`src/rtl/park_pkg.sv`:
```
// rtl/park_pkg.sv - shared gate controller state type and beam encodings
package park_pkg;

  typedef enum logic [2:0] {
    ST_IDLE,
    ST_ENT_A,
    ST_ENT_AB,
    ST_ENT_B,
    ST_EXT_B,
    ST_EXT_BA,
    ST_EXT_A,
    ST_WAIT_CLEAR
  } gate_state_t;

  // Beam pair encoded as {a, b}
  localparam logic [1:0] BEAM_CLEAR  = 2'b00;
  localparam logic [1:0] BEAM_B_ONLY = 2'b01;
  localparam logic [1:0] BEAM_A_ONLY = 2'b10;
  localparam logic [1:0] BEAM_BOTH   = 2'b11;

  function automatic logic lane_active(input gate_state_t s);
    return (s != ST_IDLE) && (s != ST_WAIT_CLEAR);
  endfunction

endpackage

```
`src/rtl/sensor_debounce.sv`:
```
// rtl/sensor_debounce.sv - two-flop synchronizer followed by a hold-time debouncer
module sensor_debounce #(
  parameter int DEBOUNCE_CYCLES = 4
) (
  input  logic clk,
  input  logic rst,
  input  logic raw,
  output logic level
);

  localparam int CW = (DEBOUNCE_CYCLES < 2) ? 1 : $clog2(DEBOUNCE_CYCLES + 1);
  localparam logic [CW-1:0] CNT_LAST = CW'(DEBOUNCE_CYCLES - 1);

  logic          sync_1;
  logic          sync_2;
  logic [CW-1:0] count;

  always_ff @(posedge clk) begin
    if (rst) begin
      sync_1 <= 1'b0;
      sync_2 <= 1'b0;
      count  <= '0;
      level  <= 1'b0;
    end else begin
      sync_1 <= raw;
      sync_2 <= sync_1;
      // Flip on the DEBOUNCE_CYCLES-th consecutive differing sample
      if (sync_2 == level) begin
        count <= '0;
      end else if (count == CNT_LAST) begin
        count <= '0;
        level <= sync_2;
      end else begin
        count <= count + CW'(1);
      end
    end
  end

endmodule

```
`src/rtl/gate_controller.sv`:
```
// rtl/gate_controller.sv - lane barrier FSM turning beam-break order into entry/exit pulses
module gate_controller
  import park_pkg::*;
#(
  parameter int DEBOUNCE_CYCLES = 4,
  parameter int TIMEOUT_CYCLES  = 200
) (
  input  logic clk,
  input  logic rst,
  input  logic sensor_a,
  input  logic sensor_b,
  input  logic full,
  output logic car_in,
  output logic car_out,
  output logic barrier_open,
  output logic reject,
  output logic timeout
);

  localparam int TMAX = (TIMEOUT_CYCLES > DEBOUNCE_CYCLES + 2) ? TIMEOUT_CYCLES : DEBOUNCE_CYCLES + 2;
  localparam int TW   = $clog2(TMAX + 1);
  localparam logic [TW-1:0] TIMEOUT_LAST = TW'(TIMEOUT_CYCLES - 1);
  localparam logic [TW-1:0] CLEAR_LAST   = TW'(DEBOUNCE_CYCLES + 1);

  logic a;
  logic b;
  logic [1:0] beam;

  gate_state_t state, state_next;
  logic [TW-1:0] timer, timer_next;
  logic car_in_next, car_out_next, reject_next, timeout_next;

  sensor_debounce #(.DEBOUNCE_CYCLES(DEBOUNCE_CYCLES)) u_deb_a (
    .clk   (clk),
    .rst   (rst),
    .raw   (sensor_a),
    .level (a)
  );

  sensor_debounce #(.DEBOUNCE_CYCLES(DEBOUNCE_CYCLES)) u_deb_b (
    .clk   (clk),
    .rst   (rst),
    .raw   (sensor_b),
    .level (b)
  );

  assign beam = {a, b};

  always_ff @(posedge clk) begin
    if (rst) begin
      state        <= ST_WAIT_CLEAR;
      timer        <= '0;
      car_in       <= 1'b0;
      car_out      <= 1'b0;
      reject       <= 1'b0;
      timeout      <= 1'b0;
      barrier_open <= 1'b0;
    end else begin
      state        <= state_next;
      timer        <= timer_next;
      car_in       <= car_in_next;
      car_out      <= car_out_next;
      reject       <= reject_next;
      timeout      <= timeout_next;
      barrier_open <= lane_active(state_next);
    end
  end

  always_comb begin
    state_next   = state;
    timer_next   = timer;
    car_in_next  = 1'b0;
    car_out_next = 1'b0;
    reject_next  = 1'b0;
    timeout_next = 1'b0;

    case (state)
      ST_IDLE: begin
        timer_next = '0;
        // Hold one cycle after a completion so pulses never land back to back
        if (!(car_in || car_out)) begin
          case (beam)
            BEAM_A_ONLY: begin
              if (full) begin
                state_next  = ST_WAIT_CLEAR;
                reject_next = 1'b1;
              end else begin
                state_next = ST_ENT_A;
              end
            end
            BEAM_B_ONLY: state_next = ST_EXT_B;
            BEAM_BOTH:   state_next = ST_WAIT_CLEAR;
            default:     state_next = ST_IDLE;
          endcase
        end
      end

      ST_WAIT_CLEAR: begin
        if (beam != BEAM_CLEAR) begin
          timer_next = '0;
        end else if (timer == CLEAR_LAST) begin
          timer_next = '0;
          state_next = ST_IDLE;
        end else begin
          timer_next = timer + TW'(1);
        end
      end

      default: begin
        case (state)
          ST_ENT_A: begin
            if (beam == BEAM_BOTH)       state_next = ST_ENT_AB;
            else if (beam == BEAM_CLEAR) state_next = ST_IDLE;
          end
          ST_ENT_AB: begin
            if (beam == BEAM_B_ONLY)      state_next = ST_ENT_B;
            else if (beam == BEAM_A_ONLY) state_next = ST_ENT_A;
          end
          ST_ENT_B: begin
            if (beam == BEAM_CLEAR) begin
              state_next  = ST_IDLE;
              car_in_next = 1'b1;
            end else if (beam == BEAM_BOTH) begin
              state_next = ST_ENT_AB;
            end
          end
          ST_EXT_B: begin
            if (beam == BEAM_BOTH)       state_next = ST_EXT_BA;
            else if (beam == BEAM_CLEAR) state_next = ST_IDLE;
          end
          ST_EXT_BA: begin
            if (beam == BEAM_A_ONLY)      state_next = ST_EXT_A;
            else if (beam == BEAM_B_ONLY) state_next = ST_EXT_B;
          end
          ST_EXT_A: begin
            if (beam == BEAM_CLEAR) begin
              state_next   = ST_IDLE;
              car_out_next = 1'b1;
            end else if (beam == BEAM_BOTH) begin
              state_next = ST_EXT_BA;
            end
          end
          default: state_next = ST_WAIT_CLEAR;
        endcase

        if (state_next != state) begin
          timer_next = '0;
        end else if (timer == TIMEOUT_LAST) begin
          state_next   = ST_WAIT_CLEAR;
          timer_next   = '0;
          timeout_next = 1'b1;
        end else begin
          timer_next = timer + TW'(1);
        end
      end
    endcase
  end

endmodule

```
`config.mk`:
```
export PLATFORM = asap7
export DESIGN_NAME = gate_controller
export DESIGN_NICKNAME = d
export VERILOG_FILES = /design/src/rtl/park_pkg.sv /design/src/rtl/sensor_debounce.sv /design/src/rtl/gate_controller.sv
export SDC_FILE = /design/constraint.sdc
export NUM_CORES = 1
export LEC_CHECK = 0
export BUFFER_PORTS_ARGS = -buffer_cell BUFx2_ASAP7_75t_R
export CAP_MARGIN = 20
export CORE_UTILIZATION = 40
export CORNER = BC
export DETAILED_ROUTE_END_ITERATION = 8
export SYNTH_ARGS = -nofsm -noshare
export SYNTH_HDL_FRONTEND = slang
export SYNTH_SLANG_ARGS = --single-unit
export TNS_END_PERCENT = 5
```
`constraint.sdc`:
```
# times in ps, capacitances in fF
create_clock -name clk -period 530 [get_ports clk]
set_input_delay 26.5 -clock clk [delete_from_list [all_inputs] [get_ports clk]]
set_output_delay 26.5 -clock clk [all_outputs]
set_load 0.5 [all_outputs]
```
### Yosys cells after proc, flatten, opt, wreduce, memory -nomap -nowiden

Cells that the tools add are included.

* bitwise operators: 6
* reduce and logical (&&, ||, !) cells: 15
* equality and inequality tests: 18
* add/subtract/negate cells: 3
* multiplexer cells: 29

Operator list (count)
* $mux 3: 18
* $mux 8: 4
* $pmux 3 s6: 1
* $pmux 8 s2: 1
* $reduce_or 4->1: 4
* $eq 3x2->1 const B: 4
* $eq 3x3->1 const B: 4
* $pmux 3 s3: 1
* $add 8x1->8 const B: 1
* $eq 8x3->1 const B: 1
* $eq 8x8->1 const B: 1
* $add 3x1->3 const B: 2
* $not 1->1: 6
* $pmux 3 s2: 1
* $reduce_or 3->1: 2
* $eq 2x2->1 const B: 2
* $reduce_and 2->1: 2
* $eq 3x1->1 const B: 1
* $logic_not 3->1: 1
* $mux 1: 3
* $ne 3x3->1: 1
* $ne 3x3->1 const B: 1
* $reduce_bool 3->1: 1
* $eq 1x1->1: 2
* 6 further kinds: 6

* flip-flop bits (word level): 28
* logic and storage cells: 86
* output and inout port bits: 5
* input port bits: 5

### Logic depth before layout (Yosys ltp)

Gate-level depths: netlist (run 1).

* word-level depth: 10
* depth in mapped cells: 8
* depth with buffers taken out: 7

### Hierarchy

A second synthesis (run 1) with hierarchy kept.

* cell total of the unflattened synthesis: 172
* area, all modules: 22.016 µm²

By module, submodules not included
* gate_controller: times used 1, cells an instance 128, area each 15.542 µm²
* sensor_debounce: times used 2, cells an instance 22, area each 3.237 µm²

### Least setup slack after synthesis (run 1)

OpenSTA, ideal clock, no wires.

* path type: flip-flop to flip-flop
* from: register state[1]
* to: register barrier_open
* cell stages (with the launch flop): 8
* buffers on the path: 0
* arrival: 195.4 ps
* path slack: 319.4 ps
* cell sequence: DFFHQNx1 -> INVx1 -> OR3x2 -> AND2x4 -> AND4x2 -> OR3x1 -> NAND3x1 -> AND3x2

* longest elaborated chain between the ends: 9
* elaborated cells between the ends (all ways): 31

RTL lines
* start, declared: RTL line gate_controller.sv:29 `gate_state_t state, state_next;`
* start signal, assigned: RTL line gate_controller.sv:59 `state <= state_next;`
* $mux 3, on equally long branches
* $mux 3, or another cell as far along: RTL line gate_controller.sv:136 `if (beam == BEAM_CLEAR) begin`
* $pmux 3 s6: RTL line gate_controller.sv:110 `case (state)`
* $mux 3: RTL line gate_controller.sv:77 `case (state)`
* $ne 3x3->1 / $mux 3 (equally long branches): RTL line gate_controller.sv:146, gate_controller.sv:148
* $mux 3: RTL line gate_controller.sv:146 `if (state_next != state) begin`
* $pmux 3 s2 (*): RTL line gate_controller.sv:77
* $ne 3x3->1 / $reduce_bool 3->1 (equally long branches): RTL line park_pkg.sv:22 `return (s != ST_IDLE) && (s != ST_WAIT_CLEAR);`
* $logic_and 1x1->1 (*): RTL line park_pkg.sv:22
* end signal, assigned: RTL line gate_controller.sv:65 `barrier_open <= lane_active(state_next);`
* end, declared: RTL line gate_controller.sv:15 `output logic barrier_open,`

Every way passes the cells marked *; elsewhere a longest branch is shown, timed or not. The select of a mux whose other input is x is not followed.
A chain may end at the register's enable or synchronous reset.

### Worst setup path after layout (run 1)

* from: register u_deb_a.level
* to: register barrier_open

* longest elaborated chain between the ends: 10
* elaborated cells between the ends (all ways): 28

RTL lines
* start, declared: RTL line sensor_debounce.sv:8 `output logic level`
* start signal, assigned: RTL line sensor_debounce.sv:32 `level <= sync_2;`
* $eq 2x2->1, or another cell as far along
* $mux 3, on equally long branches
* $mux 3, or another cell as far along: RTL line gate_controller.sv:136
* $pmux 3 s6: RTL line gate_controller.sv:110
* $mux 3: RTL line gate_controller.sv:77
* $ne 3x3->1 / $mux 3 (equally long branches): RTL line gate_controller.sv:146, gate_controller.sv:148
* $mux 3: RTL line gate_controller.sv:146
* $pmux 3 s2 (*): RTL line gate_controller.sv:77
* $ne 3x3->1 / $reduce_bool 3->1 (equally long branches): RTL line park_pkg.sv:22
* $logic_and 1x1->1 (*): RTL line park_pkg.sv:22

Marked as above.

==> results of run 1 <==
## logic make-up after synthesis
group                      after synthesis  share of synthesized area [%]
and+or+nand+nor                         77                           36.6
xor gates and xnor gates                 9                           7.01
AOI/OAI and AO/OA                       19                           9.44
adders and majority gates                1                          0.625
DFF                                     28                           38.9
buffers and inverters                   24                           7.43
## what timing repair did
item                      CTS  global route
hold buffers                3             0
hold endpoints to repair    3             0
setup buffers               0             0
resized for setup           0             0
## flip-flops by register name, indices dropped and copies added, names as in the netlist
name / flops
barrier_open: 1
car_in: 1
car_out: 1
reject: 1
state: 3
timeout: 1
timer: 8
u_deb_a.count: 3
u_deb_a.level: 1
u_deb_a.sync_1: 1
u_deb_a.sync_2: 1
u_deb_b.count: 3
u_deb_b.level: 1
u_deb_b.sync_1: 1
u_deb_b.sync_2: 1
## worst max-delay path by stage
stage | start | endpoint | depth (start not counted)
after global placement | u_deb_a.level | barrier_open | 7
final | u_deb_a.level | barrier_open | 7
after CTS | u_deb_a.level | barrier_open | 7
after global routing | u_deb_a.level | barrier_open | 7
after detailed placement | u_deb_a.level | barrier_open | 7
after floorplan | state[1] | barrier_open | 7
## report_power, final
part	internal, mW	total, mW	switching [mW]
combinational	0.0651	0.121	0.0555
clock	0.0123	0.0366	0.0243
sequential	0.0969	0.114	0.0172
## critical path, delay by kind of cell, from the launching register on
family                    cells  cell delay [ps]
and+or+nand+nor               6              123
DFF                           1               74
xor gates and xnor gates      1               35
## routing by layer
metal  share of wire, %  routed length [um]  GRT usage [%]  vias to the layer above
M7                    0                   0              0                        -
M1                    -                   -              -                      553
M6                    0                   0              0                        0
M4                  4.4                  13           1.13                        9
M3                   48                 144           8.48                       41
M5                  2.0                   6           1.58                        0
M2                   44                 132           10.1                      718
## synthesized netlist by cell type
cell type  number
OAI21x1         2
AND3x4          1
XNOR2x1         2
OR3x2           1
DFFHQNx1       28
INVx3           1
AO21x2          1
NOR2x1          7
NAND3x1         2
BUFx6f          4
OR3x1          12
OR4x1           4
AND2x4          2
OR5x1           3
AND5x2          1
AO32x1          1
NOR3x1          2
OR2x2           5
INVx2           1
AND3x2          1
NAND2x1        12
AO21x1          6
AND5x1          1
AND2x2          8
XOR2x2          7
OA211x2         6
BUFx2           2
OA21x2          3
MAJx2           1
AND4x2          1
AND3x1         14
INVx1          16
## placed cells by master, fill, tap and decap left out, types with 2 or more instances in the layout
cell	n
AND2x2	8
AND2x4	2
AND3x1	14
AO21x1	6
BUFx2	15
DFFHQNx1	28
INVx1	16
NAND2x1	12
NAND3x1	2
NOR2x1	7
NOR3x1	2
OA211x2	6
OA21x2	3
OAI21x1	2
OR2x2	5
OR3x1	12
OR4x1	4
OR5x1	3
XNOR2x1	2
XOR2x2	7
## area by class of cell
type | count | share of cell area, %
Clock buffer | 4 | 1.46
Inverter | 18 | 3.61
Multi-Input combinational cell | 106 | 49.0
Sequential cell | 28 | 35.5
Tap cell | 52 | 6.59
Timing Repair Buffer | 12 | 3.80
## per-stage QoR
step | total power [mW] | util, % | cell area, um2 | cells | setup WS [ps]
2_1_floorplan | 0.231 | - | 21.0 | 158 | 319
3_3_place_gp | 0.237 | 44.5 | 22.5 | 213 | 293
3_5_place_dp | 0.237 | 44.5 | 22.5 | 213 | 291
4_1_cts | 0.272 | 45.6 | 23.0 | 220 | 290
5_1_grt | 0.279 | 45.6 | 23.0 | 220 | 281
6_report | 0.271 | 45.6 | 23.0 | 220 | 288
==> flow_metrics.py, run 1 <==
metrics = {
    "worst_hold_path": {
        "worstHoldPathCells": 3,
        "hold_class": "input pin to flip-flop",
        "hold_end": "u_deb_a.sync_1",
        "hp-start": "sensor_a",
    },
    "route": {
        "totalWireLength_um": 297,
        "via_count": 1321,
        "drtIter0Drc": 21,
        "avgRoutedWirePerCell_um": 1.35,
        "firstDrtPassIters": 2,
        "drc": 0,
        "vias_per_cell": 6.00,
        "final_antenna_net_count": 0,
    },
    "sta": {
        "setup_viol": 0,
        "setup_tns_ps": 0,
        "rsz0062_at_grt": "false",
        "fin_crit_sh_pct": 45.6,
        "min_period_ps": 242,
        "drv_slew": 0,
        "whs_ps": 7.88,
        "worst_slew_margin_rel_pct": 73.4,
        "finalHoldViolCount": 0,
        "finalClockSkew_ps": 3.22,
        "worst_slew_pin_slew_ps": 85.3,
        "fmax_mhz": 4140,
    },
    "synthesis": {
        "synth_nets": 163,
        "syn_area_per_cell_um2": 0.133,
        "synth.distinct_cells": 32,
        "synthTopCellsByArea": "DFFHQNx1 (39%), AND3x1 (5.8%), XOR2x2 (5.3%)",
        "yosys.area.top_type": "DFFHQNx1",
        "netlist_area_um2": 21.0,
        "yosysTopAreaCellShare_pct": 38.9,
        "ys_ff_latch": 28,
        "yosysWarnings": 1,
        "yosysSeqAreaShare_pct": 38.9,
        "syn_inst": 158,
    },
    "critical_path": {
        "start_kind": "flip-flop",
        "path_cells": "XNOR2x1, AND3x1, OR3x1, AND4x2, OR3x1, NAND3x1, AND3x2",
        "r2r_end": "barrier_open",
        "rr_startpoint": "u_deb_a.level",
        "crit_path_max_fanout": 13,
        "critPathKind": "flip-flop to flip-flop",
        "crit_required_ps": 560,
        "r2r_cells": 7,
        "reg2reg_slack_ps": 288,
        "crit_top_cell": "OR3x1",
        "cp_slowest_cell": "DFFHQNx1",
        "worstSetupEndpointType": "flip-flop",
        "cpPeakStageDelay_ps": 74,
        "arrival_ps": 272,
    },
    "global_routing": {
        "grt_use_total_pct": 4.38,
        "grt-ovfl-total": 0,
        "grt_max_degree": 19,
        "grt_pass1_wl_um": 489,
        "grt_pass1_vias": 1171,
    },
    "pwr": {
        "vdd.ir_drop.worst_mv": 2.15,
        "p_leak_nw": 14.2,
        "pwr_density_cell_nw_per_um2": 11800,
    },
    "cts": {
        "tritoncts": "done",
        "clock_path_buffers": 2,
        "ctsHtreeMaxLevel": 1,
        "cts_root_buffer": "BUFx2",
        "clock_sinks": 28,
        "insertion_delay_ps": 38,
        "path_clk_slew_ps": 35,
        "cts_buffers": 3,
    },
    "cells_and_area": {
        "fillCellCount": 267,
        "nets": 174,
        "diodes": 0,
        "multi_input_area_um2": 11.3,
        "areaGrowthSynthToFinish_pct": 9.51,
        "seqCellArea_um2": 8.16,
        "layout-drive-gt1-share_pct": 33.3,
    },
    "floorplan": {
        "dieHeight_um": 9.25,
        "pin_count": 10,
        "start_util_pct": 41.7,
        "dieArea_um2": 85.5,
        "die_w_um": 9.25,
        "core-area_um2": 50.4,
        "rows": 26,
    },
    "placement": {
        "routabilityCongestion": 0.498,
        "portBuffers": 9,
        "dpl.hpwl_um": 227,
    },
    "outcome": {
        "status": "finished clean",
    },
    "job": {
        "max-cap-violations": 0,
    },
}
(Power assumes the default switching activity.)
==> run 2: changes to the inputs <==
==> constraint.sdc (replaced) <==
# times in ps, capacitances in fF
create_clock -name clk -period 200 [get_ports clk]
set_input_delay 10 -clock clk [delete_from_list [all_inputs] [get_ports clk]]
set_output_delay 10 -clock clk [all_outputs]
set_load 0.5 [all_outputs]
==> run 2 against run 1 <==
The run now ends with setup timing unresolved. Power grew to 2.8 times the previous value. Non-clock buffer count is 24 higher. Count of clock-buffer cells in the layout stayed put. Critical endpoint unchanged.
==> flow_metrics.py, run 2 (synthesized netlist as in run 1, its figures left out) <==
metrics = {
    "pwr": {
        "p_leak_nw": 17.5,
        "p_total_uw": 768,
        "pwr_density_cell_nw_per_um2": 30400,
        "vdd.ir_drop.worst_mv": 5.28,
    },
    "critical_path": {
        "worstSetupEndpointType": "flip-flop",
        "start_kind": "flip-flop",
        "crit_path_max_fanout": 6,
        "path_cells": "INVx2, OR3x2, AND2x4, AND4x2, OR3x1, NAND3x1, AND3x2",
        "cp_slowest_cell": "DFFHQNx1",
        "cpPeakStageDelay_ps": 61,
        "arrival_ps": 237,
        "crit_required_ps": 233,
        "critPathKind": "flip-flop to flip-flop",
    },
    "placement": {
        "portBuffers": 9,
        "dpl.hpwl_um": 235,
        "routabilityCongestion": 0.512,
        "postPlaceCellArea_um2": 24.2,
        "placed_cells": 232,
        "post-place-ws_ps": -7.63,
    },
    "route": {
        "avgRoutedWirePerCell_um": 1.32,
        "via_count": 1436,
        "drc": 0,
        "vias_per_cell": 5.89,
        "totalWireLength_um": 323,
        "wl_m4_um": 19,
        "wl_m3_um": 160,
        "firstDrtPassIters": 2,
        "final_antenna_net_count": 0,
        "drtIter0Drc": 23,
        "m2_length_um": 136,
    },
    "floorplan": {
        "start_util_pct": 41.7,
        "core-area_um2": 50.4,
        "die_w_um": 9.25,
        "rows": 26,
        "dieHeight_um": 9.25,
        "dieArea_um2": 85.5,
        "pin_count": 10,
    },
    "sta": {
        "setup_ws_ps": -4.70,
        "setup_tns_ps": -11.3,
        "whs_ps": 2.06,
        "min_period_ps": 205,
        "finalHoldViolCount": 0,
        "rsz0062_at_grt": "true",
        "worst_slew_margin_rel_pct": 73.2,
        "fin_crit_sh_pct": 102,
        "drv_slew": 0,
        "finalClockSkew_ps": 4.57,
        "fmax_mhz": 4890,
        "setup_viol": 4,
        "worst_slew_pin_slew_ps": 85.6,
    },
    "global_routing": {
        "grt_pass1_vias": 1342,
        "grt_max_degree": 19,
        "grt_pass1_wl_um": 551,
        "grt-ovfl-total": 0,
        "grt_use_total_pct": 4.83,
    },
    "cts": {
        "insertion_delay_ps": 39,
        "path_clk_slew_ps": 36,
        "clock_path_buffers": 2,
        "tritoncts": "done",
        "ctsHtreeMaxLevel": 1,
        "cts_buffers": 3,
        "cts_root_buffer": "BUFx2",
        "clock_sinks": 28,
    },
    "cells_and_area": {
        "areaGrowthSynthToFinish_pct": 20.2,
        "nets": 198,
        "fillCellCount": 254,
        "diodes": 0,
        "final_common_cell": "DFFHQNx1",
        "layoutNonFillerInstCount": 244,
        "largest-register": "timer",
        "largest_register_ffs": 8,
        "mostFrequentLayoutCells": "DFFHQNx1 (25), BUFx2 (20), BUFx3 (17)",
        "final_util_pct": 50.1,
        "layout-drive-gt1-share_pct": 45.3,
        "design_area_um2": 25.3,
    },
    "job": {
        "max-cap-violations": 0,
    },
    "outcome": {
        "status": "finished, violations left",
        "violations": "setup timing",
    },
    "worst_hold_path": {
        "hold_class": "input pin to flip-flop",
    },
}
==> run 2: timing repair <==
| action | 4_1_cts | 5_1_grt |
|---|---|---|
| pin swaps | 5 | 2 |
| endpoints found under the setup margin | 5 | 5 |
| gates resized for setup | 4 | 2 |
| hold endpoints to repair | 8 | 0 |
| setup buffers | 1 | 0 |
| hold buffers | 7 | 0 |
==> run 2: cell type report <==
| type | instances | area, um2 | share of cell area, % |
|---|---|---|---|
| multi-input combinational | 106 | 11.3 | 44.8 |
| sequential | 28 | 8.21 | 32.5 |
| timing repair buffer | 36 | 3.06 | 12.1 |
| tap | 52 | 1.52 | 6.00 |
| inverter | 18 | 0.860 | 3.41 |
| clock buffer | 4 | 0.292 | 1.15 |
==> run 2: report_power, final <==
part	total, mW	internal [mW]	switching [mW]
Sequential	0.291	0.259	0.0321
Clock	0.0900	0.0270	0.0629
Combinational	0.387	0.214	0.173
Total	0.768	0.500	0.268
==> run 2: layer usage <==
metal	vias up	part of all wire, %	track usage, %
M7	-	0	0
M6	0	0	0
M5	0	2.2	1.53
M4	8	5.9	1.18
M3	50	50	10.2
M2	778	42	10.5
M1	600	-	-
==> run 2: worst max-delay path, delay by kind of cell (launching register included) <==
kind	cells	cell delay [ps]
flip-flops	1	61
AND/OR/NAND/NOR	6	123
buffers and inverters	1	11
==> run 2: worst paths after layout <==
kind                  start        endpoint  slack [ps]  cells past startpoint
max                state[0]    barrier_open          -5                      7
min                    full          reject           2                      4
max reg2reg        state[0]    barrier_open          -5                      7
min reg2reg  u_deb_a.sync_1  u_deb_a.sync_2          32                      1
